Note: the PDK is modified. The flow below ran on ASAP7 with modified .lib files, in which the cells' delays, pin capacitances and power were randomly rescaled. The results are therefore not those of the original ASAP7. The other PDK files (.lef, .gds, wire RC) are unchanged.

## config.mk

```make
export PLATFORM = asap7
export DESIGN_NAME = multicycle_sequencer_flat
export DESIGN_NICKNAME = d
export VERILOG_FILES = /design/src/rtl/seq_pkg.sv /design/src/rtl/multicycle_sequencer_if.sv /design/src/rtl/mem_wait_timer.sv /design/src/rtl/multicycle_sequencer.sv /design/src/flat_wrapper.sv
export SDC_FILE = /design/constraint.sdc
export NUM_CORES = 1
export LEC_CHECK = 0
export BC_NLDM_LIB_FILES = /design/modified/asap7sc7p5t_AO_RVT_FF_nldm_211120.lib /design/modified/asap7sc7p5t_INVBUF_RVT_FF_nldm_220122.lib /design/modified/asap7sc7p5t_OA_RVT_FF_nldm_211120.lib /design/modified/asap7sc7p5t_SIMPLE_RVT_FF_nldm_211120.lib /design/modified/asap7sc7p5t_SEQ_RVT_FF_nldm_220123.lib
export BUFFER_PORTS_ARGS = -buffer_cell BUFx2_ASAP7_75t_R
export CORE_ASPECT_RATIO = 0.9
export CORE_MARGIN = 1
export CORE_UTILIZATION = 55
export CORNER = BC
export DETAILED_ROUTE_END_ITERATION = 6
export PLACE_DENSITY_LB_ADDON = 0.1
export SYNTH_ARGS = -nofsm -noshare
export SYNTH_HDL_FRONTEND = slang
export SYNTH_SLANG_ARGS = --single-unit
```

## constraint.sdc

```tcl
# times in ps, capacitances in fF
create_clock -name clk -period 290 [get_ports clk]
set_clock_uncertainty 5 [all_clocks]
set_input_delay 58 -clock clk [delete_from_list [all_inputs] [get_ports clk]]
set_output_delay 58 -clock clk [all_outputs]
set_load 3 [all_outputs]
```

## src/rtl/seq_pkg.sv

```systemverilog
// seq_pkg: state encodings, opcode constants and error codes shared by the multi-cycle sequencer
package seq_pkg;
  typedef enum logic [2:0] {
    S_IDLE   = 3'd0,
    S_FETCH  = 3'd1,
    S_DECODE = 3'd2,
    S_EXEC   = 3'd3,
    S_MEM    = 3'd4,
    S_WB     = 3'd5,
    S_TRAP   = 3'd7
  } state_t;
  localparam logic [6:0] OP_R      = 7'b0110011;
  localparam logic [6:0] OP_I      = 7'b0010011;
  localparam logic [6:0] OP_LOAD   = 7'b0000011;
  localparam logic [6:0] OP_STORE  = 7'b0100011;
  localparam logic [6:0] OP_BRANCH = 7'b1100011;
  localparam logic [1:0] ERR_NONE  = 2'b00;
  localparam logic [1:0] ERR_TMO   = 2'b01;
  localparam logic [1:0] ERR_ILL   = 2'b10;
  function automatic logic op_legal(input logic [6:0] op);
    return op inside {OP_R, OP_I, OP_LOAD, OP_STORE, OP_BRANCH};
  endfunction
endpackage

```

## src/rtl/multicycle_sequencer_if.sv

```systemverilog
// multicycle_sequencer_if: instruction/data memory handshake bundle
// master = sequencer (drives req/ir_write/we), slave = memory side (drives ready)
interface multicycle_sequencer_if;
  logic imem_req;
  logic imem_ready;
  logic ir_write;
  logic dmem_req;
  logic dmem_we;
  logic dmem_ready;
  modport master (output imem_req, ir_write, dmem_req, dmem_we, input imem_ready, dmem_ready);
  modport slave  (input imem_req, ir_write, dmem_req, dmem_we, output imem_ready, dmem_ready);
endinterface

```

## src/rtl/mem_wait_timer.sv

```systemverilog
// mem_wait_timer: counts request cycles without ready, flags the MEM_TIMEOUT-th one
// ports: clk, rst (async high), clear (restart at 0), count_en (req without ready), expired
module mem_wait_timer #(
  parameter int MEM_TIMEOUT = 16,
  parameter int CNT_W       = 8
) (
  input  logic clk,
  input  logic rst,
  input  logic clear,
  input  logic count_en,
  output logic expired
);
  logic [CNT_W-1:0] cnt_q, cnt_d;
  always_comb cnt_d = clear ? '0 : count_en ? cnt_q + 1'b1 : cnt_q;
  always_ff @(posedge clk or posedge rst)
    if (rst) cnt_q <= '0;
    else     cnt_q <= cnt_d;
  // cnt_q holds the number of earlier stalled cycles, so this is the MEM_TIMEOUT-th one
  assign expired = count_en && (cnt_q == CNT_W'(MEM_TIMEOUT - 1));
endmodule

```

## src/rtl/multicycle_sequencer.sv

```systemverilog
// multicycle_sequencer: phase FSM gating RV32I decode strobes into one-phase-at-a-time enables
// ports: clk, rst (async high), start, halt_req, opcode, dec_* strobes, branch_taken,
//        mem (imem/dmem handshake), reg_we, pc_write, pc_sel, busy, trap, err_code, state_o, instret
module multicycle_sequencer
  import seq_pkg::*;
#(
  parameter int MEM_TIMEOUT = 16,
  parameter int CNT_W       = 8
) (
  input  logic                          clk,
  input  logic                          rst,
  input  logic                          start,
  input  logic                          halt_req,
  input  logic [6:0]                    opcode,
  input  logic                          dec_memread,
  input  logic                          dec_memwrite,
  input  logic                          dec_regwrite,
  input  logic                          dec_branch,
  input  logic                          branch_taken,
  multicycle_sequencer_if.master        mem,
  output logic                          reg_we,
  output logic                          pc_write,
  output logic                          pc_sel,
  output logic                          busy,
  output logic                          trap,
  output logic [1:0]                    err_code,
  output logic [2:0]                    state_o,
  output logic [31:0]                   instret
);
  state_t      state_q, state_d;
  logic [1:0]  err_q, err_d;
  logic [31:0] instret_q, instret_d;
  logic        retire, expired, wait_en, wait_clr;
  // FETCH and MEM never overlap, so one timer serves both
  assign wait_en  = (state_q == S_FETCH && !mem.imem_ready) || (state_q == S_MEM && !mem.dmem_ready);
  assign wait_clr = (state_d == S_FETCH || state_d == S_MEM) && state_d != state_q;
  mem_wait_timer #(.MEM_TIMEOUT(MEM_TIMEOUT), .CNT_W(CNT_W)) u_timer (
    .clk      (clk),
    .rst      (rst),
    .clear    (wait_clr),
    .count_en (wait_en),
    .expired  (expired)
  );
  always_comb begin
    state_d      = state_q;
    err_d        = err_q;
    retire       = 1'b0;
    mem.imem_req = 1'b0;
    mem.ir_write = 1'b0;
    mem.dmem_req = 1'b0;
    mem.dmem_we  = 1'b0;
    reg_we       = 1'b0;
    pc_write     = 1'b0;
    pc_sel       = 1'b0;
    case (state_q)
      S_IDLE: state_d = start ? S_FETCH : S_IDLE;
      S_FETCH: begin
        mem.imem_req = 1'b1;
        mem.ir_write = mem.imem_ready;
        if (mem.imem_ready) state_d = S_DECODE;
        else if (expired) begin
          state_d = S_TRAP;
          err_d   = ERR_TMO;
        end
      end
      S_DECODE:
        if (op_legal(opcode)) state_d = S_EXEC;
        else begin
          state_d = S_TRAP;
          err_d   = ERR_ILL;
        end
      S_EXEC:
        if (dec_branch) begin
          pc_write = 1'b1;
          pc_sel   = branch_taken;
          retire   = 1'b1;
        end else state_d = (dec_memread || dec_memwrite) ? S_MEM : S_WB;
      S_MEM: begin
        mem.dmem_req = 1'b1;
        mem.dmem_we  = dec_memwrite;
        if (mem.dmem_ready) begin
          if (dec_memwrite) begin
            pc_write = 1'b1;
            retire   = 1'b1;
          end else state_d = S_WB;
        end else if (expired) begin
          state_d = S_TRAP;
          err_d   = ERR_TMO;
        end
      end
      S_WB: begin
        reg_we   = dec_regwrite;
        pc_write = 1'b1;
        retire   = 1'b1;
      end
      default: state_d = S_TRAP;
    endcase
    if (retire) state_d = halt_req ? S_IDLE : S_FETCH;
    instret_d = instret_q + 32'(retire);
  end
  always_ff @(posedge clk or posedge rst)
    if (rst) begin
      state_q   <= S_IDLE;
      err_q     <= ERR_NONE;
      instret_q <= '0;
    end else begin
      state_q   <= state_d;
      err_q     <= err_d;
      instret_q <= instret_d;
    end
  assign busy     = state_q != S_IDLE && state_q != S_TRAP;
  assign trap     = state_q == S_TRAP;
  assign err_code = err_q;
  assign state_o  = state_q;
  assign instret  = instret_q;
endmodule

```

## src/flat_wrapper.sv

```systemverilog
// flat-port wrapper written by rule: the top's interface ports become plain ports
module multicycle_sequencer_flat import seq_pkg::*;
#(
  parameter int MEM_TIMEOUT = 16,
  parameter int CNT_W       = 8
)
  (clk, rst, start, halt_req, opcode, dec_memread, dec_memwrite, dec_regwrite, dec_branch, branch_taken, reg_we, pc_write, pc_sel, busy, trap, err_code, state_o, instret, mem_imem_req, mem_ir_write, mem_dmem_req, mem_dmem_we, mem_imem_ready, mem_dmem_ready);
  multicycle_sequencer_if mem_i ();
  input  logic clk;
  input  logic rst;
  input  logic start;
  input  logic halt_req;
  input  logic [6:0] opcode;
  input  logic dec_memread;
  input  logic dec_memwrite;
  input  logic dec_regwrite;
  input  logic dec_branch;
  input  logic branch_taken;
  output logic reg_we;
  output logic pc_write;
  output logic pc_sel;
  output logic busy;
  output logic trap;
  output logic [1:0] err_code;
  output logic [2:0] state_o;
  output logic [31:0] instret;
  output wire logic [$bits(mem_i.imem_req)-1:0] mem_imem_req;
  output wire logic [$bits(mem_i.ir_write)-1:0] mem_ir_write;
  output wire logic [$bits(mem_i.dmem_req)-1:0] mem_dmem_req;
  output wire logic [$bits(mem_i.dmem_we)-1:0] mem_dmem_we;
  input wire logic [$bits(mem_i.imem_ready)-1:0] mem_imem_ready;
  input wire logic [$bits(mem_i.dmem_ready)-1:0] mem_dmem_ready;
  assign mem_imem_req = mem_i.imem_req;
  assign mem_ir_write = mem_i.ir_write;
  assign mem_dmem_req = mem_i.dmem_req;
  assign mem_dmem_we = mem_i.dmem_we;
  assign mem_i.imem_ready = mem_imem_ready;
  assign mem_i.dmem_ready = mem_dmem_ready;
  multicycle_sequencer #(.MEM_TIMEOUT(MEM_TIMEOUT), .CNT_W(CNT_W)) u_core (.clk(clk), .rst(rst), .start(start), .halt_req(halt_req), .opcode(opcode), .dec_memread(dec_memread), .dec_memwrite(dec_memwrite), .dec_regwrite(dec_regwrite), .dec_branch(dec_branch), .branch_taken(branch_taken), .mem(mem_i), .reg_we(reg_we), .pc_write(pc_write), .pc_sel(pc_sel), .busy(busy), .trap(trap), .err_code(err_code), .state_o(state_o), .instret(instret));
endmodule
```

## asap7_excerpts/config.mk

```make
# Excerpt of asap7/config.mk
# A value set with ?= is a default, which the design's own settings replace.
export DONT_USE_CELLS          = *x1p*_ASAP7* *xp*_ASAP7*
export DONT_USE_CELLS          += SDF* ICG*
export PLACE_DENSITY ?= 0.60
export MIN_ROUTING_LAYER       ?= M2
export MIN_CLK_ROUTING_LAYER   ?= M4
export MAX_ROUTING_LAYER       ?= M7
```

## asap7_excerpts/tech.lef

```lef
# Excerpt of asap7/lef/asap7_tech_1x_201209.lef
LAYER M2
  TYPE ROUTING ;
  DIRECTION HORIZONTAL ;
  WIDTH 0.018 ;
  PITCH 0.045 0.036 ;
END M2
LAYER M3
  TYPE ROUTING ;
  DIRECTION VERTICAL ;
  PITCH 0.036 ;
  WIDTH 0.018 ;
END M3
LAYER M4
  TYPE ROUTING ;
  DIRECTION HORIZONTAL ;
  PITCH 0.048 ;
  WIDTH 0.024 ;
END M4
LAYER M5
  TYPE ROUTING ;
  DIRECTION VERTICAL ;
  PITCH 0.048 ;
  WIDTH 0.024 ;
END M5
LAYER M6
  TYPE ROUTING ;
  DIRECTION HORIZONTAL ;
  PITCH 0.064 ;
  WIDTH 0.032 ;
END M6
LAYER M7
  TYPE ROUTING ;
  DIRECTION VERTICAL ;
  PITCH 0.064 ;
  WIDTH 0.032 ;
  TYPE ROUTING ;
  DIRECTION VERTICAL ;
END M7
# Excerpt of asap7/lef/asap7sc7p5t_28_R_1x_220121a.lef
SITE asap7sc7p5t
  CLASS CORE ;
  SIZE 0.054 BY 0.270 ;
END asap7sc7p5t
```

## asap7_excerpts/setRC.tcl

```tcl
# Excerpt of asap7/setRC.tcl
# kohm/um and fF/um, for estimates until the routed wires are extracted.
set_layer_rc -layer M2 -resistance 4.62311E-02 -capacitance 1.84542E-01
set_layer_rc -layer M3 -resistance 3.63251E-02 -capacitance 1.53955E-01
set_layer_rc -layer M4 -resistance 2.03083E-02 -capacitance 1.89434E-01
set_layer_rc -layer M5 -resistance 1.93005E-02 -capacitance 1.71593E-01
set_layer_rc -layer M6 -resistance 1.18619E-02 -capacitance 1.76146E-01
set_layer_rc -layer M7 -resistance 1.25311E-02 -capacitance 1.47030E-01
set_wire_rc -signal -resistance 3.23151E-02 -capacitance 1.73323E-01
set_wire_rc -clock -resistance 5.13971E-02 -capacitance 1.44549E-01
```

## asap7_excerpts/modified/cells.lib

```liberty
/* modified .lib (not the original values) */
/* Excerpt of the modified library that the flow read. Cells: for some kinds of gate, the type with
   the most total area after synthesis (run 1). Some cells of the worst setup path after synthesis
   (run 1) are included. Delay tables are given for some arcs of that path, cut to the rows and
   columns near its slews and loads. The other tables are samples, cut to their first index points.
   All files have the units and conditions of the first. Everything else is left out. */
/* /design/modified/asap7sc7p5t_AO_RVT_FF_nldm_211120.lib (modified) */
library (asap7sc7p5t_AO_RVT_FF_nldm_211120) {
  delay_model : table_lookup;
  capacitive_load_unit (1,ff);
  leakage_power_unit : "1pW";
  time_unit : "1ps";
  voltage_unit : "1V";
  nom_voltage : 0.77;
  lu_table_template (delay_template_7x7_x1) {
    variable_1 : input_net_transition;
    variable_2 : total_output_net_capacitance;
  }
  cell (AO211x2_ASAP7_75t_R) {
    area : 0.23328;
    leakage_power () {
      value : 153.425;
    }
    pin (Y) {
      direction : output;
      function : "(A1 * A2) + (B) + (C)";
      max_capacitance : 92.16;
      timing () {
        related_pin : "A1";
        timing_sense : positive_unate;
        timing_type : combinational;
        cell_rise (delay_template_7x7_x1) {
          index_1 ("5, 10, 20");
          index_2 ("1.44, 2.88, 5.76");
          values ( \
            "11.572, 13.0903, 15.6526", \
            "12.2944, 13.8202, 16.3803", \
            "13.9623, 15.4711, 18.0308" \
          );
        }
      }
    }
    pin (A1) {
      direction : input;
      capacitance : 1.23881;
    }
    pin (A2) {
      direction : input;
      capacitance : 1.17389;
    }
    pin (B) {
      direction : input;
      capacitance : 1.12069;
    }
    pin (C) {
      direction : input;
      capacitance : 1.17064;
    }
  }
}
/* /design/modified/asap7sc7p5t_INVBUF_RVT_FF_nldm_220122.lib (modified) */
library (asap7sc7p5t_INVBUF_RVT_FF_nldm_211120) {
  lu_table_template (delay_template_7x7_x1) {
    variable_1 : input_net_transition;
    variable_2 : total_output_net_capacitance;
  }
  cell (BUFx6f_ASAP7_75t_R) {
    area : 0.1458;
    leakage_power () {
      value : 422.707;
    }
    pin (Y) {
      direction : output;
      function : "A";
      max_capacitance : 184.32;
      timing () {
        related_pin : "A";
        timing_sense : positive_unate;
        timing_type : combinational;
        cell_rise (delay_template_7x7_x1) {
          index_1 ("5, 10");
          index_2 ("2.88, 5.76");
          values ( \
            "7.26674, 8.37089", \
            "8.29088, 9.38945" \
          );
        }
      }
    }
    pin (A) {
      direction : input;
      capacitance : 1.3065;
    }
  }
  cell (INVx1_ASAP7_75t_R) {
    area : 0.04374;
    leakage_power () {
      value : 75.6696;
    }
    pin (Y) {
      direction : output;
      function : "!A";
      max_capacitance : 46.08;
      timing () {
        related_pin : "A";
        timing_sense : negative_unate;
        timing_type : combinational;
        cell_fall (delay_template_7x7_x1) {
          index_1 ("5, 10");
          index_2 ("0.72, 1.44, 2.88");
          values ( \
            "3.94259, 5.35818, 8.17265", \
            "4.96476, 6.66684, 9.55055" \
          );
        }
      }
    }
    pin (A) {
      direction : input;
      capacitance : 0.752088;
    }
  }
  cell (INVx4_ASAP7_75t_R) {
    area : 0.08748;
    pin (Y) {
      direction : output;
      function : "!A";
      max_capacitance : 184.32;
      timing () {
        related_pin : "A";
        timing_sense : negative_unate;
        timing_type : combinational;
        cell_rise (delay_template_7x7_x1) {
          index_1 ("5, 10");
          index_2 ("5.76, 11.52, 23.04");
          values ( \
            "5.82105, 9.09376, 15.5429", \
            "7.27611, 10.5693, 17.0273" \
          );
        }
      }
    }
    pin (A) {
      direction : input;
      capacitance : 2.85263;
    }
  }
}
/* /design/modified/asap7sc7p5t_OA_RVT_FF_nldm_211120.lib (modified) */
library (asap7sc7p5t_OA_RVT_FF_nldm_211120) {
  lu_table_template (delay_template_7x7_x1) {
    variable_1 : input_net_transition;
    variable_2 : total_output_net_capacitance;
  }
  cell (OAI21x1_ASAP7_75t_R) {
    area : 0.11664;
    leakage_power () {
      value : 109.89;
    }
    pin (Y) {
      direction : output;
      function : "(!A1 * !A2) + (!B)";
      max_capacitance : 46.08;
      timing () {
        related_pin : "A1";
        timing_sense : negative_unate;
        timing_type : combinational;
        cell_rise (delay_template_7x7_x1) {
          index_1 ("5, 10");
          index_2 ("0.72, 1.44, 2.88");
          values ( \
            "4.6507, 5.81942, 8.08067", \
            "5.56901, 6.71939, 8.98756" \
          );
        }
      }
    }
    pin (A1) {
      direction : input;
      capacitance : 1.85881;
    }
    pin (A2) {
      direction : input;
      capacitance : 1.61838;
    }
    pin (B) {
      direction : input;
      capacitance : 2.06833;
    }
  }
}
/* /design/modified/asap7sc7p5t_SIMPLE_RVT_FF_nldm_211120.lib (modified) */
library (asap7sc7p5t_SIMPLE_RVT_FF_nldm_250407) {
  lu_table_template (delay_template_7x7) {
    variable_1 : input_net_transition;
    variable_2 : total_output_net_capacitance;
  }
  power_lut_template (power_template_7x7) {
    variable_1 : input_transition_time;
    variable_2 : total_output_net_capacitance;
  }
  cell (AND2x4_ASAP7_75t_R) {
    area : 0.1458;
    pin (Y) {
      direction : output;
      function : "(A * B)";
      max_capacitance : 184.32;
      timing () {
        related_pin : "B";
        timing_sense : positive_unate;
        timing_type : combinational;
        cell_fall (delay_template_7x7) {
          index_1 ("5, 10, 20");
          index_2 ("5.76, 11.52, 23.04");
          values ( \
            "10.9414, 13.5999, 18.4745", \
            "12.0934, 14.7563, 19.6392", \
            "14.2815, 16.9566, 21.8438" \
          );
        }
      }
    }
    pin (A) {
      direction : input;
      capacitance : 1.62474;
    }
    pin (B) {
      direction : input;
      capacitance : 1.56571;
    }
  }
  cell (AND3x1_ASAP7_75t_R) {
    area : 0.08748;
    cell_leakage_power : 132.834;
    leakage_power () {
      value : 132.834;
    }
    pin (Y) {
      direction : output;
      function : "(A * B * C)";
      max_capacitance : 46.08;
    }
    pin (A) {
      direction : input;
      capacitance : 0.940784;
    }
    pin (B) {
      direction : input;
      capacitance : 0.881924;
    }
    pin (C) {
      direction : input;
      capacitance : 0.9294;
    }
  }
  cell (NAND3x1_ASAP7_75t_R) {
    area : 0.16038;
    cell_leakage_power : 252.167;
    leakage_power () {
      value : 252.167;
    }
    pin (Y) {
      direction : output;
      function : "(!A) + (!B) + (!C)";
      max_capacitance : 46.08;
      timing () {
        related_pin : "A";
        timing_sense : negative_unate;
        timing_type : combinational;
        cell_rise (delay_template_7x7) {
          index_1 ("5, 10, 20");
          index_2 ("0.72, 1.44");
          values ( \
            "4.42036, 5.75778", \
            "5.41197, 6.71727", \
            "6.93898, 8.59748" \
          );
        }
      }
    }
    pin (A) {
      direction : input;
      capacitance : 1.49171;
    }
    pin (B) {
      direction : input;
      capacitance : 1.45106;
    }
    pin (C) {
      direction : input;
      capacitance : 1.40008;
    }
  }
  cell (NOR2x1_ASAP7_75t_R) {
    area : 0.08748;
    cell_leakage_power : 86.2411;
    leakage_power () {
      value : 86.2411;
    }
    pin (Y) {
      direction : output;
      function : "(!A * !B)";
      max_capacitance : 46.08;
      timing () {
        related_pin : "A";
        timing_sense : negative_unate;
        timing_type : combinational;
        cell_rise (delay_template_7x7) {
          index_1 ("5, 10");
          index_2 ("0.72, 1.44, 2.88");
          values ( \
            "5.76612, 7.3715, 10.5114", \
            "6.80184, 8.45846, 11.6141" \
          );
        }
      }
    }
    pin (A) {
      direction : input;
      capacitance : 1.48164;
    }
    pin (B) {
      direction : input;
      capacitance : 1.5017;
    }
  }
  cell (OR3x1_ASAP7_75t_R) {
    area : 0.08748;
    cell_leakage_power : 79.3593;
    leakage_power () {
      value : 79.3593;
    }
    pin (Y) {
      direction : output;
      function : "(A) + (B) + (C)";
      max_capacitance : 46.08;
      internal_power () {
        related_pin : "C";
        rise_power (power_template_7x7) {
          index_1 ("5, 10, 20");
          index_2 ("0.72, 1.44, 2.88");
          values ( \
            "0.418991, 0.432703, 0.443956", \
            "0.408561, 0.419464, 0.432378", \
            "0.398776, 0.408526, 0.420543" \
          );
        }
      }
    }
    pin (A) {
      direction : input;
      capacitance : 0.666769;
    }
    pin (B) {
      direction : input;
      capacitance : 0.625451;
    }
    pin (C) {
      direction : input;
      capacitance : 0.659193;
    }
  }
  cell (OR4x1_ASAP7_75t_R) {
    area : 0.10206;
    pin (Y) {
      direction : output;
      function : "(A) + (B) + (C) + (D)";
      max_capacitance : 46.08;
      timing () {
        related_pin : "D";
        timing_sense : positive_unate;
        timing_type : combinational;
        cell_fall (delay_template_7x7) {
          index_1 ("5, 10");
          index_2 ("1.44, 2.88, 5.76");
          values ( \
            "17.5802, 20.4985, 25.4111", \
            "18.0718, 20.987, 25.8992" \
          );
        }
      }
    }
    pin (A) {
      direction : input;
      capacitance : 0.670069;
    }
    pin (B) {
      direction : input;
      capacitance : 0.625918;
    }
    pin (C) {
      direction : input;
      capacitance : 0.624581;
    }
    pin (D) {
      direction : input;
      capacitance : 0.643052;
    }
  }
  cell (TIEHIx1_ASAP7_75t_R) {
    area : 0.04374;
    cell_leakage_power : 1.91996;
    leakage_power () {
      value : 1.91996;
    }
    pin (H) {
      direction : output;
      function : "1";
    }
  }
  cell (XNOR2x2_ASAP7_75t_R) {
    area : 0.16038;
    cell_leakage_power : 262.421;
    leakage_power () {
      value : 262.421;
    }
    pin (Y) {
      direction : output;
      function : "(A * B) + (!A * !B)";
      max_capacitance : 92.16;
      timing () {
        related_pin : "A";
        timing_sense : non_unate;
        timing_type : combinational;
        cell_rise (delay_template_7x7) {
          index_1 ("5, 10");
          index_2 ("1.44, 2.88");
          values ( \
            "12.0265, 13.3416", \
            "12.6966, 14.0148" \
          );
        }
      }
      internal_power () {
        related_pin : "B";
        rise_power (power_template_7x7) {
          index_1 ("5, 10");
          index_2 ("1.44, 2.88");
          values ( \
            "1.48626, 1.50972", \
            "1.47206, 1.49411" \
          );
        }
      }
    }
    pin (A) {
      direction : input;
      capacitance : 1.13635;
    }
    pin (B) {
      direction : input;
      capacitance : 1.06506;
    }
  }
}
/* /design/modified/asap7sc7p5t_SEQ_RVT_FF_nldm_220123.lib (modified) */
library (asap7sc7p5t_SEQ_RVT_FF_nldm_220123) {
  lu_table_template (delay_template_7x7) {
    variable_1 : input_net_transition;
    variable_2 : total_output_net_capacitance;
  }
  power_lut_template (passive_power_template_7x1) {
    variable_1 : input_transition_time;
  }
  cell (DFFASRHQNx1_ASAP7_75t_R) {
    area : 0.37908;
    leakage_power () {
      value : 245.966;
    }
    pin (QN) {
      direction : output;
      function : "IQN";
      max_capacitance : 46.08;
      timing () {
        related_pin : "CLK";
        timing_sense : non_unate;
        timing_type : rising_edge;
        cell_rise (delay_template_7x7) {
          index_1 ("5, 10");
          index_2 ("0.72, 1.44");
          values ( \
            "23.2747, 25.4998", \
            "24.2292, 26.4606" \
          );
        }
      }
    }
    pin (CLK) {
      direction : input;
      capacitance : 0.52831;
      internal_power () {
        when : "(!D * !RESETN * !SETN * !QN)";
        rise_power (passive_power_template_7x1) {
          index_1 ("5, 10, 20");
          values ( \
            "0.45492, 0.448338, 0.441962" \
          );
        }
      }
    }
    pin (D) {
      direction : input;
      capacitance : 0.6546;
    }
    pin (RESETN) {
      direction : input;
      capacitance : 0.843054;
    }
    pin (SETN) {
      direction : input;
      capacitance : 1.22268;
    }
    ff (IQN,IQNN) {
      clear : "!SETN";
      clocked_on : "CLK";
      next_state : "!D";
      preset : "!RESETN";
    }
  }
}
```

(results with the modified .lib)
### Yosys cells after proc, flatten, opt, wreduce, memory -nomap -nowiden

Cells that the tools add are included.
W data, S select, Z words.

* register bits: 45
* bits in latches: 0
* memory bits (writable): 0
* memory bits (read-only): 0
* bits of input ports: 18
* output and inout port bits: 46
* logic and storage cells: 70
* memories: 0

* add/subtract/negate cells: 2
* multiply operators: 0
* divide/modulo/power cells: 0
* order comparisons: 0
* equality and inequality tests: 19
* shifts and indexed selects: 0
* mux-type cells: 29
* bitwise gates (word level): 0
* reductions and logical operators: 16

Operator list (count)
* $add A32 B1 Y32: 1
* $mux W3: 7
* $pmux W3 S6: 1
* $mux W8: 2
* $eq A7 B6 Y1 const B: 2
* $mux W1: 13
* $eq A3 B3 Y1 const B: 4
* $add A8 B1 Y8 const B: 1
* $eq A8 B4 Y1 const B: 1
* $mux W2: 4
* $eq A7 B2 Y1 const B: 1
* $eq A7 B5 Y1 const B: 1
* $eq A7 B7 Y1 const B: 1
* $eq A3 B1 Y1 const B: 2
* $eq A3 B2 Y1 const B: 2
* $ne A2 B2 Y1 const B: 3
* $pmux W2 S3: 1
* $reduce_bool A3 Y1: 2
* $logic_and A1 B1 Y1: 5
* $reduce_bool A5 Y1: 1
* $reduce_and A4 Y1: 1
* $logic_not A3 Y1: 1
* $logic_or A1 B1 Y1: 3
* $ne A3 B3 Y1: 1
* other kinds (4): 5

### Longest topological paths before layout

Gate-level depths: netlist (run 1).

* depth in word-level cells: 12
* mapped depth: 9
* mapped depth without buffers: 7

### Cells and area by module

From an unflattened synthesis (run 1), not the netlist that was laid out.

* cell total of the unflattened synthesis: 257
* area total of the unflattened synthesis: 37.266 µm²

By module, submodules not included
* multicycle_sequencer: times used 1, cells each 219, area an instance 31.405 µm², seq. area each 14.026 µm²
* mem_wait_timer: times used 1, cells each 38, area an instance 5.861 µm², seq. area each 3.033 µm²

### Worst setup path before layout (run 1)

Ideal clock, no wire load.

* kind: input to output
* start point: input dec_branch
* end point: output pc_write
* arrival time: 103.1 ps
* required time: 227.0 ps
* path slack: 123.9 ps
* stages: 4
* path buffers: 0
* cells stage by stage: INVx1 > OR4x1 > AND2x4 > INVx4

* cells in the longest elaborated chain, start to end: 2

RTL lines
* from (decl): line flat_wrapper.sv:17 `input logic dec_branch;`
* $mux W1: line multicycle_sequencer.sv:73 `if (dec_branch) begin`
* $pmux W1 S3: line multicycle_sequencer.sv:55 `case (state_q)`
* to (decl): line flat_wrapper.sv:20 `output logic pc_write;`

No other way between the ends.

### Worst setup path in the final report (run 1)

* start point: register u_core.state_q[2] (netlist: u_core.state_o[2])
* end point: output pc_write

* cells in the longest elaborated chain, start to end: 2
* elaborated cells on any way between the ends: 4
* those cells by class: eq/ne: 3; mux: 1

RTL lines
* from (decl): line multicycle_sequencer.sv:30 `state_t state_q, state_d;`
* from (signal assigned): line multicycle_sequencer.sv:107 `state_q <= state_d;`
* $eq A3 B3 Y1 / $eq A3 B2 Y1 (equally long branches): line multicycle_sequencer.sv:55
* $pmux W1 S3 *: line multicycle_sequencer.sv:55

Mark *: on every way between the ends. The rest lies on a longest branch, timed or not.

### Cells and area after synthesis (run 1), for the excerpt's cell types

Instances and area
* DFFASRHQNx1: count 45, area 17.059 µm²
* XNOR2x2: count 28, area 4.491 µm²
* OR3x1: count 28, area 2.449 µm²
* INVx1: count 47, area 2.056 µm²
* OR4x1: count 12, area 1.225 µm²
* AND3x1: count 11, area 0.962 µm²
* OAI21x1: count 7, area 0.816 µm²
* NOR2x1: count 9, area 0.787 µm²
* AO211x2: count 2, area 0.467 µm²
* BUFx6f: count 3, area 0.437 µm²
* NAND3x1: count 2, area 0.321 µm²
* INVx4: count 2, area 0.175 µm²
* AND2x4: count 1, area 0.146 µm²
* TIEHIx1: count 1, area 0.044 µm²
* types not in the excerpt (20): count 53, area 5.730 µm²
* all cells: count 251, area 37.164 µm²

### Cell delays on the worst setup path before layout (run 1)

Ideal clock, no wire load.

* kind: input to output
* input arrival: 58.0 ps

Arcs
* INVx1: timing arc A->Y, edges rise->fall, input transition 0.0 ps, output load 0.64 fF, cell delay 2.8 ps
* OR4x1: timing arc D->Y, edges fall->fall, input transition 3.1 ps, output load 3.61 fF, cell delay 21.6 ps
* AND2x4: timing arc B->Y, edges fall->fall, input transition 15.0 ps, output load 6.48 fF, cell delay 13.5 ps
* INVx4: timing arc A->Y, edges fall->rise, input transition 8.0 ps, output load 6.70 fF, cell delay 7.2 ps

* arrival time: 103.1 ps
* required time: 227.0 ps
* path slack: 123.9 ps

(results with the modified .lib)
==> results of run 1 <==
[worst paths after layout]
| check | slack (ps) | depth (start not counted) | end | from |
|---|---|---|---|---|
| max | 81 | 5 | pc_write | u_core.state_o[2] |
| min | 20 | 1 | u_core.err_code[1] | u_core.err_code[1] |
| max reg2reg | 110 | 7 | u_core.u_timer.cnt_q[4] | u_core.state_o[2] |
| min reg2reg | 20 | 1 | u_core.err_code[1] | u_core.err_code[1] |
| max in group asynchronous | 211 | 3 | u_core.instret[22] | rst |
| min in group asynchronous | 41 | 3 | u_core.u_timer.cnt_q[3] | rst |
[synthesized netlist by cell type]
cell type,n,share of area
INVx1,47,0.055
DFFASRHQNx1,45,0.46
OR3x1,28,0.066
XNOR2x2,28,0.12
OR4x1,12,0.033
AND3x1,11,0.026
NOR2x1,9,0.021
AND2x2,7,0.016
OAI21x1,7,0.022
OR2x2,6,0.014
AND4x1,5,0.014
AO21x1,5,0.012
OA21x2,4,0.011
OR5x1,4,0.013
BUFx6f,3,0.012
OA211x2,3,0.0094
XOR2x2,3,0.013
AND4x2,2,0.0063
AO211x2,2,0.013
AOI21x1,2,0.0063
INVx4,2,0.0047
NAND2x1,2,0.0047
NAND3x1,2,0.0086
XNOR2x1,2,0.0094
AND2x4,1,0.0039
AND5x1,1,0.0031
AO22x1,1,0.0035
AO32x1,1,0.0031
AOI221x1,1,0.0055
BUFx3,1,0.0024
BUFx4f,1,0.0031
INVx3,1,0.0020
INVx5,1,0.0027
TIEHIx1,1,0.0012
[worst max-delay path, delay by kind of cell, from the launching register on]
family                 cells  cell delay, ps
buffers and inverters      3              29
DFF                        1              50
and+or+nand+nor            2              37
[cell families after synthesis]
logic type | count (synthesis) | synth area share
buf+inv | 56 | 0.08199
xor+xnor | 33 | 0.1432
simple gates | 90 | 0.2295
compound gates | 26 | 0.08513
other cells | 1 | 0.001177
flops | 45 | 0.4590
[where the power goes]
group	total (uW)	internal, uW	switching (uW)
clock network	135	50.2	84.8
logic	463	228	235
registers	388	325	62.8
[state kept, by name (all words and copies together), names as in the netlist]
register / count
u_core.state_o: 3
u_core.instret: 32
u_core.err_code: 2
u_core.u_timer.cnt_q: 8
[cell type report]
cell class	instances	area [um^2]
sequential	45	17.06
tie	45	1.968
clock buffer	5	0.3645
multi-input combinational	149	17.01
timing repair buffer	64	4.680
clock inverter	3	0.2479
tap	56	1.633
fill	394	19.54
inverter	51	2.406
[layer usage]
metal	global-route usage	vias up	share of wire
M5	0.02506	0	0.038
M1	-	997	-
M4	0.03545	33	0.10
M2	0.1700	1403	0.36
M3	0.1567	149	0.49
M7	0	-	0
M6	0	0	0
[through the flow]
| stage | area [um^2] | utilization | setup WS (ps) | total power (uW) |
|---|---|---|---|---|
| floorplan | 39.09 | - | 123.9 | 792.4 |
| global placement | 44.76 | 0.6896 | 100.2 | 856.2 |
| detailed placement | 44.76 | 0.6896 | 99.38 | 859.5 |
| CTS | 45.37 | 0.6990 | 81.74 | 988.0 |
| global route | 45.37 | 0.6990 | 77.74 | 1012 |
| finish | 45.37 | 0.6990 | 80.86 | 985.4 |
[cell usage in the layout, fill, tap and decap left out]
| cell | n |
|---|---|
| AO32x1 | 1 |
| OR5x1 | 4 |
| OR2x2 | 6 |
| XOR2x2 | 3 |
| AND2x2 | 7 |
| AO22x1 | 1 |
| OA211x2 | 3 |
| AOI221x1 | 1 |
| BUFx3 | 1 |
| AND2x4 | 1 |
| OA21x2 | 4 |
| INVx4 | 2 |
| AND5x1 | 1 |
| AOI21x1 | 2 |
| AND4x2 | 2 |
| OAI21x1 | 7 |
| XNOR2x1 | 2 |
| TIEHIx1 | 45 |
| AO21x1 | 5 |
| AO211x2 | 2 |
| NAND3x1 | 2 |
| AND3x1 | 11 |
| INVx3 | 3 |
| OR3x1 | 28 |
| OR4x1 | 12 |
| AND4x1 | 5 |
| NAND2x1 | 2 |
| NOR2x1 | 9 |
| INVx1 | 47 |
| XNOR2x2 | 28 |
| DFFASRHQNx1 | 45 |
| BUFx2 | 68 |
| INVx5 | 2 |
==> impl_metrics.csv, run 1 <==
group,metric,value,unit
cts,cts_buffer_depth,2,
sta,setup_total_negative_slack,0,ps
sta,grt_setup_unrepaired,"no",
die,design.die.area,104.5,um^2
global_routing,grt_pass1_wl,1093,um
die,die_width,10.66,um
global_routing,grt_start_max_net_pins,46,
placement,placement.io_buffers,63,
global_routing,gr-usage-all-layers,0.07891,
routing,m2_length,237,um
finish,instances_no_fill,418,
routing,m3_wirelength,322,um
routing,m4RoutedLength,68,um
sta,drv_slew,0,
routing,detail_route.wirelength,653,um
cts,cts-resized-gates,0,
cts,insertion_delay,27,ps
routing,postRouteAntennaNets,0,
placement,hpwl,520.1,um
routing,iteration_count_of_the_initial_detailed_routing_pass,3,
synthesis,synth.lib_cells_used.distinct,34,
worst_setup_path,setup.worst_path.class,"register to output port",
worst_setup_path,worstSetupEndpointType,"output port",
placement,dp_cells,410,
cts,clock_tree.htree_level_count,2,
routing,routed_wire_per_std_cell,1.562,um
synthesis,yosysSeqAreaShare,0.4590,
worst_setup_path,startpoint_type,"register",
worst_setup_path,worst_path_required,227,ps
die,placementRows,28,
routing,initialDrtViolationCount,75,
routing,avgViaCountPerCell,6.177,
routing,drc,0,
outcome,status,"completed",
synthesis,syn_inst,251,
sta,timing.hold.ws,19.53,ps
cts,cts_sinks,45,
sta,min_period,209.1,ps
die,coreArea,64.91,um^2
global_routing,total_gr_overflow,0,
global_routing,first_global_vias,2498,
finish,diodes,0,
cts,clk_pin_slew,21,ps
sta,hold_violations,0,
sta,rel_slew_slack,0.7095,
worst_setup_path,critical-path-max-stage-delay,50,ps
die,die_h,9.798,um
worst_setup_path,crit_arrival,146,ps
die,initial_utilization,0.5725,
sta,final-setup-viol-count,0,
cts,numCtsBuffers,5,
worst_hold_path,timing.hold.worst.class,"register to register",
cts,post-cts-setup-buffer-count,0,
power_and_ir_drop,vdd.ir_drop.worst,6.249,mV
finish,syn2layout_area_growth,22.09,%
placement,globalplace.congestion,0.5316,
power_and_ir_drop,total_leakage_power,0.03990,uW
sta,slew_of_the_pin_with_the_lowest_slew_margin,92.95,ps
worst_setup_path,cpMaxStageDelayCell,"DFFASRHQNx1",
sta,max_clock_freq,4781,MHz
cts,clock-root-buffer,"BUFx2",
cts,postCtsHoldBufs,0,
sta,final_min_period_over_clock_period,0.7212,
worst_setup_path,path_max_fanout,12,
worst_setup_path,crit_top_cell,"INVx4",
worst_setup_path,critical_path.cell_chain,"INVx4, OR4x1, AND2x4, INVx4, BUFx2",
run,maxCapViolations,0,
finish,fraction_of_layout_instances_using_a_drive_strength_above_1,0.3646,
synthesis,post_synthesis_cell_area,37.16,um^2
power_and_ir_drop,pwr_density_cell,21720,mW/mm^2
die,io_pins,64,
cts,cts_tree,"done",
routing,num_vias,2582,
synthesis,syn_area_per_cell,0.1481,um^2
synthesis,ys.warnings.count,1,
finish,layout.nets,379,
synthesis,synth_seq_cells,45,
Power figures use the tool's default switching activity.
==> inputs of run 2 (changes only) <==
--- a/config.mk
+++ b/config.mk
@@ -5,11 +5,12 @@
 export SDC_FILE = /design/constraint.sdc
 export NUM_CORES = 1
 export LEC_CHECK = 0
+export ABC_AREA = 1
 export BC_NLDM_LIB_FILES = /design/modified/asap7sc7p5t_AO_RVT_FF_nldm_211120.lib /design/modified/asap7sc7p5t_INVBUF_RVT_FF_nldm_220122.lib /design/modified/asap7sc7p5t_OA_RVT_FF_nldm_211120.lib /design/modified/asap7sc7p5t_SIMPLE_RVT_FF_nldm_211120.lib /design/modified/asap7sc7p5t_SEQ_RVT_FF_nldm_220123.lib
 export BUFFER_PORTS_ARGS = -buffer_cell BUFx2_ASAP7_75t_R
 export CORE_ASPECT_RATIO = 0.9
 export CORE_MARGIN = 1
-export CORE_UTILIZATION = 55
+export CORE_UTILIZATION = 51
 export CORNER = BC
 export DETAILED_ROUTE_END_ITERATION = 6
 export PLACE_DENSITY_LB_ADDON = 0.1
==> constraint.sdc (replaced) <==
# times in ps, capacitances in fF
create_clock -name clk -period 190 [get_ports clk]
set_clock_uncertainty 5 [all_clocks]
set_input_delay 38 -clock clk [delete_from_list [all_inputs] [get_ports clk]]
set_output_delay 38 -clock clk [all_outputs]
set_load 3 [all_outputs]
(results with the modified .lib)
==> impl_metrics.csv, run 2 <==
group,metric,value,unit
cts,numCtsBuffers,5,
power_and_ir_drop,pwr_density_cell,39050,mW/mm^2
routing,m3_wirelength,418,um
global_routing,gr-usage-all-layers,0.08317,
routing,postRouteAntennaNets,0,
run,maxCapViolations,0,
synthesis,yosysSeqAreaShare,0.3951,
cts,insertion_delay,27,ps
sta,rel_slew_slack,0.7565,
routing,routed_wire_per_std_cell,1.691,um
worst_setup_path,critical_path.cell_chain,"INVx5, NAND3x2, INVx2, AOI21x1, NAND2x2, BUFx2",
die,die_width,11.70,um
placement,pre_cts_worst_setup_slack,24.78,ps
routing,detail_route.wirelength,825,um
cts,cts-resized-gates,0,
routing,drc,0,
worst_setup_path,setup.worst_path.class,"register to output port",
synthesis,async_reset_ff_frac,1.000,
synthesis,synth_common_cells,"INVx1, DFFASRHQNx1, XOR2x2, NAND2x1, OR4x1",
synthesis,syn_inst,311,
synthesis,synth_seq_cells,45,
placement,hpwl,673.7,um
sta,min_period,178.5,ps
cts,post-cts-setup-buffer-count,0,
placement,cell_area_after_placement,51.03,um^2
worst_setup_path,reg2reg_setup_slack,21,ps
sta,hold_violations,0,
finish,layout.cell_area.non_filler,52.02,um^2
synthesis,ys.warnings.count,1,
power_and_ir_drop,power,2031,uW
finish,syn2layout_area_growth,20.50,%
die,coreArea,83.51,um^2
routing,initialDrtViolationCount,65,
finish,final_core_util,0.6229,
die,die_h,10.73,um
worst_setup_path,critical-path-max-stage-delay,47,ps
cts,clock_tree.htree_level_count,2,
cts,cts_tree,"done",
global_routing,grt_pass1_wl,1335,um
worst_setup_path,crit_arrival,135,ps
sta,final_min_period_over_clock_period,0.9393,
routing,avgViaCountPerCell,6.199,
worst_setup_path,startpoint_type,"register",
routing,num_vias,3025,
worst_setup_path,worst_path_required,147,ps
global_routing,grt_start_max_net_pins,46,
die,design.die.area,125.5,um^2
synthesis,yosysMostFrequentCell,"INVx1",
worst_setup_path,cpMaxStageDelayCell,"DFFASRHQNx1",
global_routing,first_global_vias,2881,
finish,fill_cell_count,497,
cts,clk_pin_slew,20,ps
outcome,status,"completed",
routing,m2_length,302,um
power_and_ir_drop,total_leakage_power,0.05056,uW
synthesis,synth.largest_area_cell,"DFFASRHQNx1",
worst_setup_path,path_max_fanout,7,
routing,m4RoutedLength,71,um
sta,setup_total_negative_slack,0,ps
cts,cts_sinks,45,
synthesis,dominantRegCellSynth,"DFFASRHQNx1",
global_routing,total_gr_overflow,0,
sta,max_clock_freq,5603,MHz
die,io_pins,64,
die,placementRows,32,
sta,grt_setup_unrepaired,"no",
finish,flip_flop_count_of_the_largest_register_all_copies_and_words_added,32,
placement,placement.io_buffers,63,
synthesis,syn_area_per_cell,0.1388,um^2
worst_setup_path,worstSetupEndpointType,"output port",
cts,clock-root-buffer,"BUFx2",
synthesis,post-synth-top-area-fraction,0.3951,
die,initial_utilization,0.5169,
worst_hold_path,timing.hold.worst.class,"register to register",
finish,diodes,0,
finish,fraction_of_layout_instances_using_a_drive_strength_above_1,0.3208,
finish,mostFrequentLayoutCell,"BUFx2",
sta,final.setup.worst_slack,11.53,ps
sta,final-setup-viol-count,0,
synthesis,post_synth_main_area_contributors,"DFFASRHQNx1, XOR2x2, OR4x1",
finish,layout.nets,441,
cts,cts_buffer_depth,2,
sta,slew_of_the_pin_with_the_lowest_slew_margin,77.91,ps
placement,globalplace.congestion,0.5318,
synthesis,post_synthesis_cell_area,43.17,um^2
routing,iteration_count_of_the_initial_detailed_routing_pass,3,
sta,drv_slew,0,
finish,most_used_cells_in_the_layout_excluding_fill_and_tap_cells,"BUFx2, INVx1, DFFASRHQNx1, TIEHIx1, XOR2x2",
cts,postCtsHoldBufs,0,
power_and_ir_drop,vdd.ir_drop.worst,13.91,mV
synthesis,synth.lib_cells_used.distinct,30,
run 2: cell count changes after synthesis, sizes merged, moves of 13 or more:
cell | before | now
AOI21 | 2 | 17
OR3 | 28 | 5
XOR2 | 3 | 35
NAND2 | 2 | 34
INV | 51 | 64
OR4 | 12 | 26
XNOR2 | 30 | 1
run 2: path summary, 6_finish.rpt:
path | start | end | cells past startpoint
setup / recovery | u_core.state_o[1] | pc_write | 6
hold / removal | u_core.err_code[1] | u_core.err_code[1] | 1
setup reg to reg | u_core.state_o[1] | u_core.instret[28] | 9
hold reg to reg | u_core.err_code[1] | u_core.err_code[1] | 1
max in group asynchronous | rst | u_core.err_code[1] | 3
min in group asynchronous | rst | u_core.instret[29] | 3
run 2: stage by stage:
stage	hold WS, ps	cells
6_report	18.99	488
5_1_grt	19.34	488
4_1_cts	19.09	488
3_5_place_dp	19.12	480
3_3_place_gp	18.90	480
2_1_floorplan	18.38	355
run 2: cell type report:
| type | instances | area, um^2 | share of cell area |
|---|---|---|---|
| Timing Repair Buffer | 66 | 4.855 | 0.09333 |
| Tie cell | 45 | 1.968 | 0.03784 |
| Tap cell | 64 | 1.866 | 0.03587 |
| Multi-Input combinational cell | 196 | 22.22 | 0.4271 |
| Sequential cell | 45 | 17.06 | 0.3279 |
| Clock buffer | 7 | 0.9185 | 0.01766 |
| Inverter | 64 | 3.062 | 0.05886 |
| Clock inverter | 1 | 0.07290 | 0.001401 |
run 2: power by group:
group	internal [uW]	switching [uW]	leakage (uW)
registers	521	112	0.00672
clock network	205	127	0.00135
logic	465	602	0.0425
run 2: logic make-up (layout without fill, tap and decap cells):
kind of cell | Yosys count | count (layout) | share of synthesized area
AO/OA/AOI/OAI | 30 | 30 | 0.07937
other | 1 | 45 | 0.001013
XOR/XNOR | 36 | 36 | 0.1337
buffers and inverters | 69 | 138 | 0.08916
AND/OR/NAND/NOR | 130 | 130 | 0.3016
flip-flops | 45 | 45 | 0.3951
run 2: per-layer routing:
layer	GRT usage	part of all wire	up-vias
M7	0	0	-
M6	0	0	0
M4	0.02562	0.086	45
M1	-	-	1166
M3	0.1748	0.51	166
M2	0.1810	0.37	1648
M5	0.02383	0.038	0
run 2: critical path: cells and delay by family (launching register included):
kind                   cells  cell delay, ps
flip-flops                 1              47
AND/OR/NAND/NOR            2              19
buffers and inverters      3              30
AO/OA/AOI/OAI              1              11
==> inputs of run 3 (changes only) <==
--- a/config.mk
+++ b/config.mk
@@ -13,6 +13,7 @@
 export CORE_UTILIZATION = 51
 export CORNER = BC
 export DETAILED_ROUTE_END_ITERATION = 6
+export GPL_TIMING_DRIVEN = 0
 export PLACE_DENSITY_LB_ADDON = 0.1
 export SYNTH_ARGS = -nofsm -noshare
 export SYNTH_HDL_FRONTEND = slang
(results with the modified .lib)
==> impl_metrics.csv, run 3 (synthesis results as in run 2) <==
group,metric,value,unit
sta,max_clock_freq,5929,MHz
sta,min_period,168.7,ps
worst_setup_path,worstReg2RegStart,"u_core.state_o[1]",
placement,cell_area_after_placement,51.48,um^2
placement,hpwl,647.9,um
worst_hold_path,timing.hold.worst_path_depth,1,
finish,final-seq-area,17.06,um^2
cts,cts_tree,"done",
routing,iteration_count_of_the_initial_detailed_routing_pass,2,
sta,grt_setup_unrepaired,"no",
run,maxCapViolations,0,
routing,num_vias,2988,
routing,m3_wirelength,403,um
finish,syn2layout_area_growth,22.29,%
die,die_h,10.73,um
die,initial_utilization,0.5169,
finish,layout.cell_area.non_filler,52.79,um^2
finish,fill_cell_count,473,
cts,insertion_delay,27,ps
sta,final-setup-viol-count,0,
finish,mostFrequentLayoutCell,"BUFx2",
finish,layout.nets,443,
routing,avgViaCountPerCell,6.098,
worst_setup_path,cpMaxStageDelayCell,"DFFASRHQNx1",
die,design.die.area,125.5,um^2
worst_setup_path,worst_reg2reg_endpoint,"u_core.instret[24]",
routing,initialDrtViolationCount,37,
global_routing,first_global_vias,2912,
outcome,status,"completed",
finish,diodes,0,
routing,detail_route.wirelength,803,um
cts,clock-root-buffer,"BUFx2",
worst_setup_path,worst_case_reg_to_reg_path_depth,10,
worst_setup_path,startpoint_type,"register",
worst_hold_path,holdCritStartpoint,"u_core.err_code[1]",
worst_setup_path,setup.worst_path.class,"register to output port",
cts,cts-resized-gates,0,
cts,numCtsBuffers,5,
worst_setup_path,reg2reg_setup_slack,28,ps
cts,postCtsHoldBufs,0,
sta,setup_total_negative_slack,0,ps
worst_setup_path,worst_path_required,147,ps
worst_setup_path,worstSetupEndpointType,"output port",
worst_hold_path,hold-path-endpoint,"u_core.err_code[1]",
finish,multiInputGateArea,22.22,um^2
die,coreArea,83.51,um^2
routing,postRouteAntennaNets,0,
worst_setup_path,critical-path-max-stage-delay,31,ps
global_routing,grt_pass1_wl,1318,um
sta,rel_slew_slack,0.6031,
placement,globalplace.congestion,0.5188,
sta,final_min_period_over_clock_period,0.8877,
cts,cts_buffer_depth,2,
finish,fraction_of_layout_instances_using_a_drive_strength_above_1,0.3239,
die,placementRows,32,
global_routing,gr-usage-all-layers,0.08057,
worst_setup_path,path_max_fanout,10,
power_and_ir_drop,pwr_density_cell,39610,mW/mm^2
die,io_pins,64,
finish,flip_flop_count_of_the_largest_register_all_copies_and_words_added,32,
sta,hold_violations,0,
placement,placement.io_buffers,62,
global_routing,grt_start_max_net_pins,46,
routing,drc,0,
worst_hold_path,timing.hold.worst.class,"register to register",
power_and_ir_drop,vdd.ir_drop.worst,16.24,mV
routing,m4RoutedLength,64,um
power_and_ir_drop,total_leakage_power,0.05205,uW
cts,post-cts-setup-buffer-count,0,
cts,cts_sinks,45,
worst_setup_path,crit_arrival,126,ps
power_and_ir_drop,power,2091,uW
sta,drv_slew,0,
finish,most_used_cells_in_the_layout_excluding_fill_and_tap_cells,"BUFx2, INVx1, DFFASRHQNx1, TIEHIx1, XOR2x2",
routing,m2_length,297,um
die,die_width,11.70,um
worst_setup_path,critical_path.cell_chain,"BUFx12f, INVx5, NAND3x2, INVx2, AOI21x1, NAND2x2, BUFx2",
cts,clk_pin_slew,20,ps
routing,routed_wire_per_std_cell,1.639,um
cts,clock_tree.htree_level_count,2,
sta,slew_of_the_pin_with_the_lowest_slew_margin,127.0,ps
global_routing,total_gr_overflow,0,
[run 3: cell count changes in the layout (fill, tap and decap cells not counted), sizes merged]
cell	change
BUF	+2
[run 3: worst max path at each step]
stage,startpoint,to,slack [ps],cells after the start
final,u_core.state_o[1],pc_write,21,7
after global routing,u_core.state_o[1],pc_write,16,7
after CTS,u_core.state_o[1],pc_write,22,7
after detailed placement,u_core.state_o[1],u_core.instret[24],33,10
after global placement,u_core.state_o[1],u_core.instret[24],33,10
after floorplan,u_core.state_o[1],u_core.instret[24],43,10
[run 3: area by class of cell]
type | instances | area share
Buffer | 5 | 0.01491
Sequential cell | 45 | 0.3231
Tap cell | 64 | 0.03535
Timing Repair Buffer | 63 | 0.09169
Clock inverter | 1 | 0.001381
Multi-Input combinational cell | 196 | 0.4209
Inverter | 64 | 0.05800
Clock buffer | 7 | 0.01740
Tie cell | 45 | 0.03728
[run 3: routing by layer]
| metal | share of wire | global-route usage | up-vias |
|---|---|---|---|
| M2 | 0.37 | 0.1742 | 1631 |
| M6 | 0 | 0 | 0 |
| M4 | 0.080 | 0.02562 | 43 |
| M3 | 0.50 | 0.1683 | 144 |
| M5 | 0.046 | 0.02519 | 0 |
| M1 | - | - | 1170 |
| M7 | 0 | 0 | - |
[run 3: worst max-delay path: cells and delay by family (launching register included)]
| family | cells | cell delay [ps] |
|---|---|---|
| buffers and inverters | 4 | 36 |
| AND/OR/NAND/NOR | 2 | 18 |
| flip-flops | 1 | 31 |
| AO/OA/AOI/OAI | 1 | 11 |
[run 3: per-stage QoR]
step             util  instances  hold slack [ps]  setup WS (ps)
6_report       0.6322        490            19.32          21.34
5_1_grt        0.6322        490            19.85          15.77
4_1_cts        0.6283        489            19.27          22.22
3_5_place_dp   0.6164        481            19.29          32.69
3_3_place_gp   0.6164        481            19.07          32.65
2_1_floorplan       -        355            18.38          43.18
[run 3: power by group]
group,internal [uW],leakage [uW],total (uW),switching [uW]
Combinational,524,0.0440,1170,644
Sequential,520,0.00672,592,71.6
Clock,205,0.00135,331,126
Total,1250,0.0520,2090,841
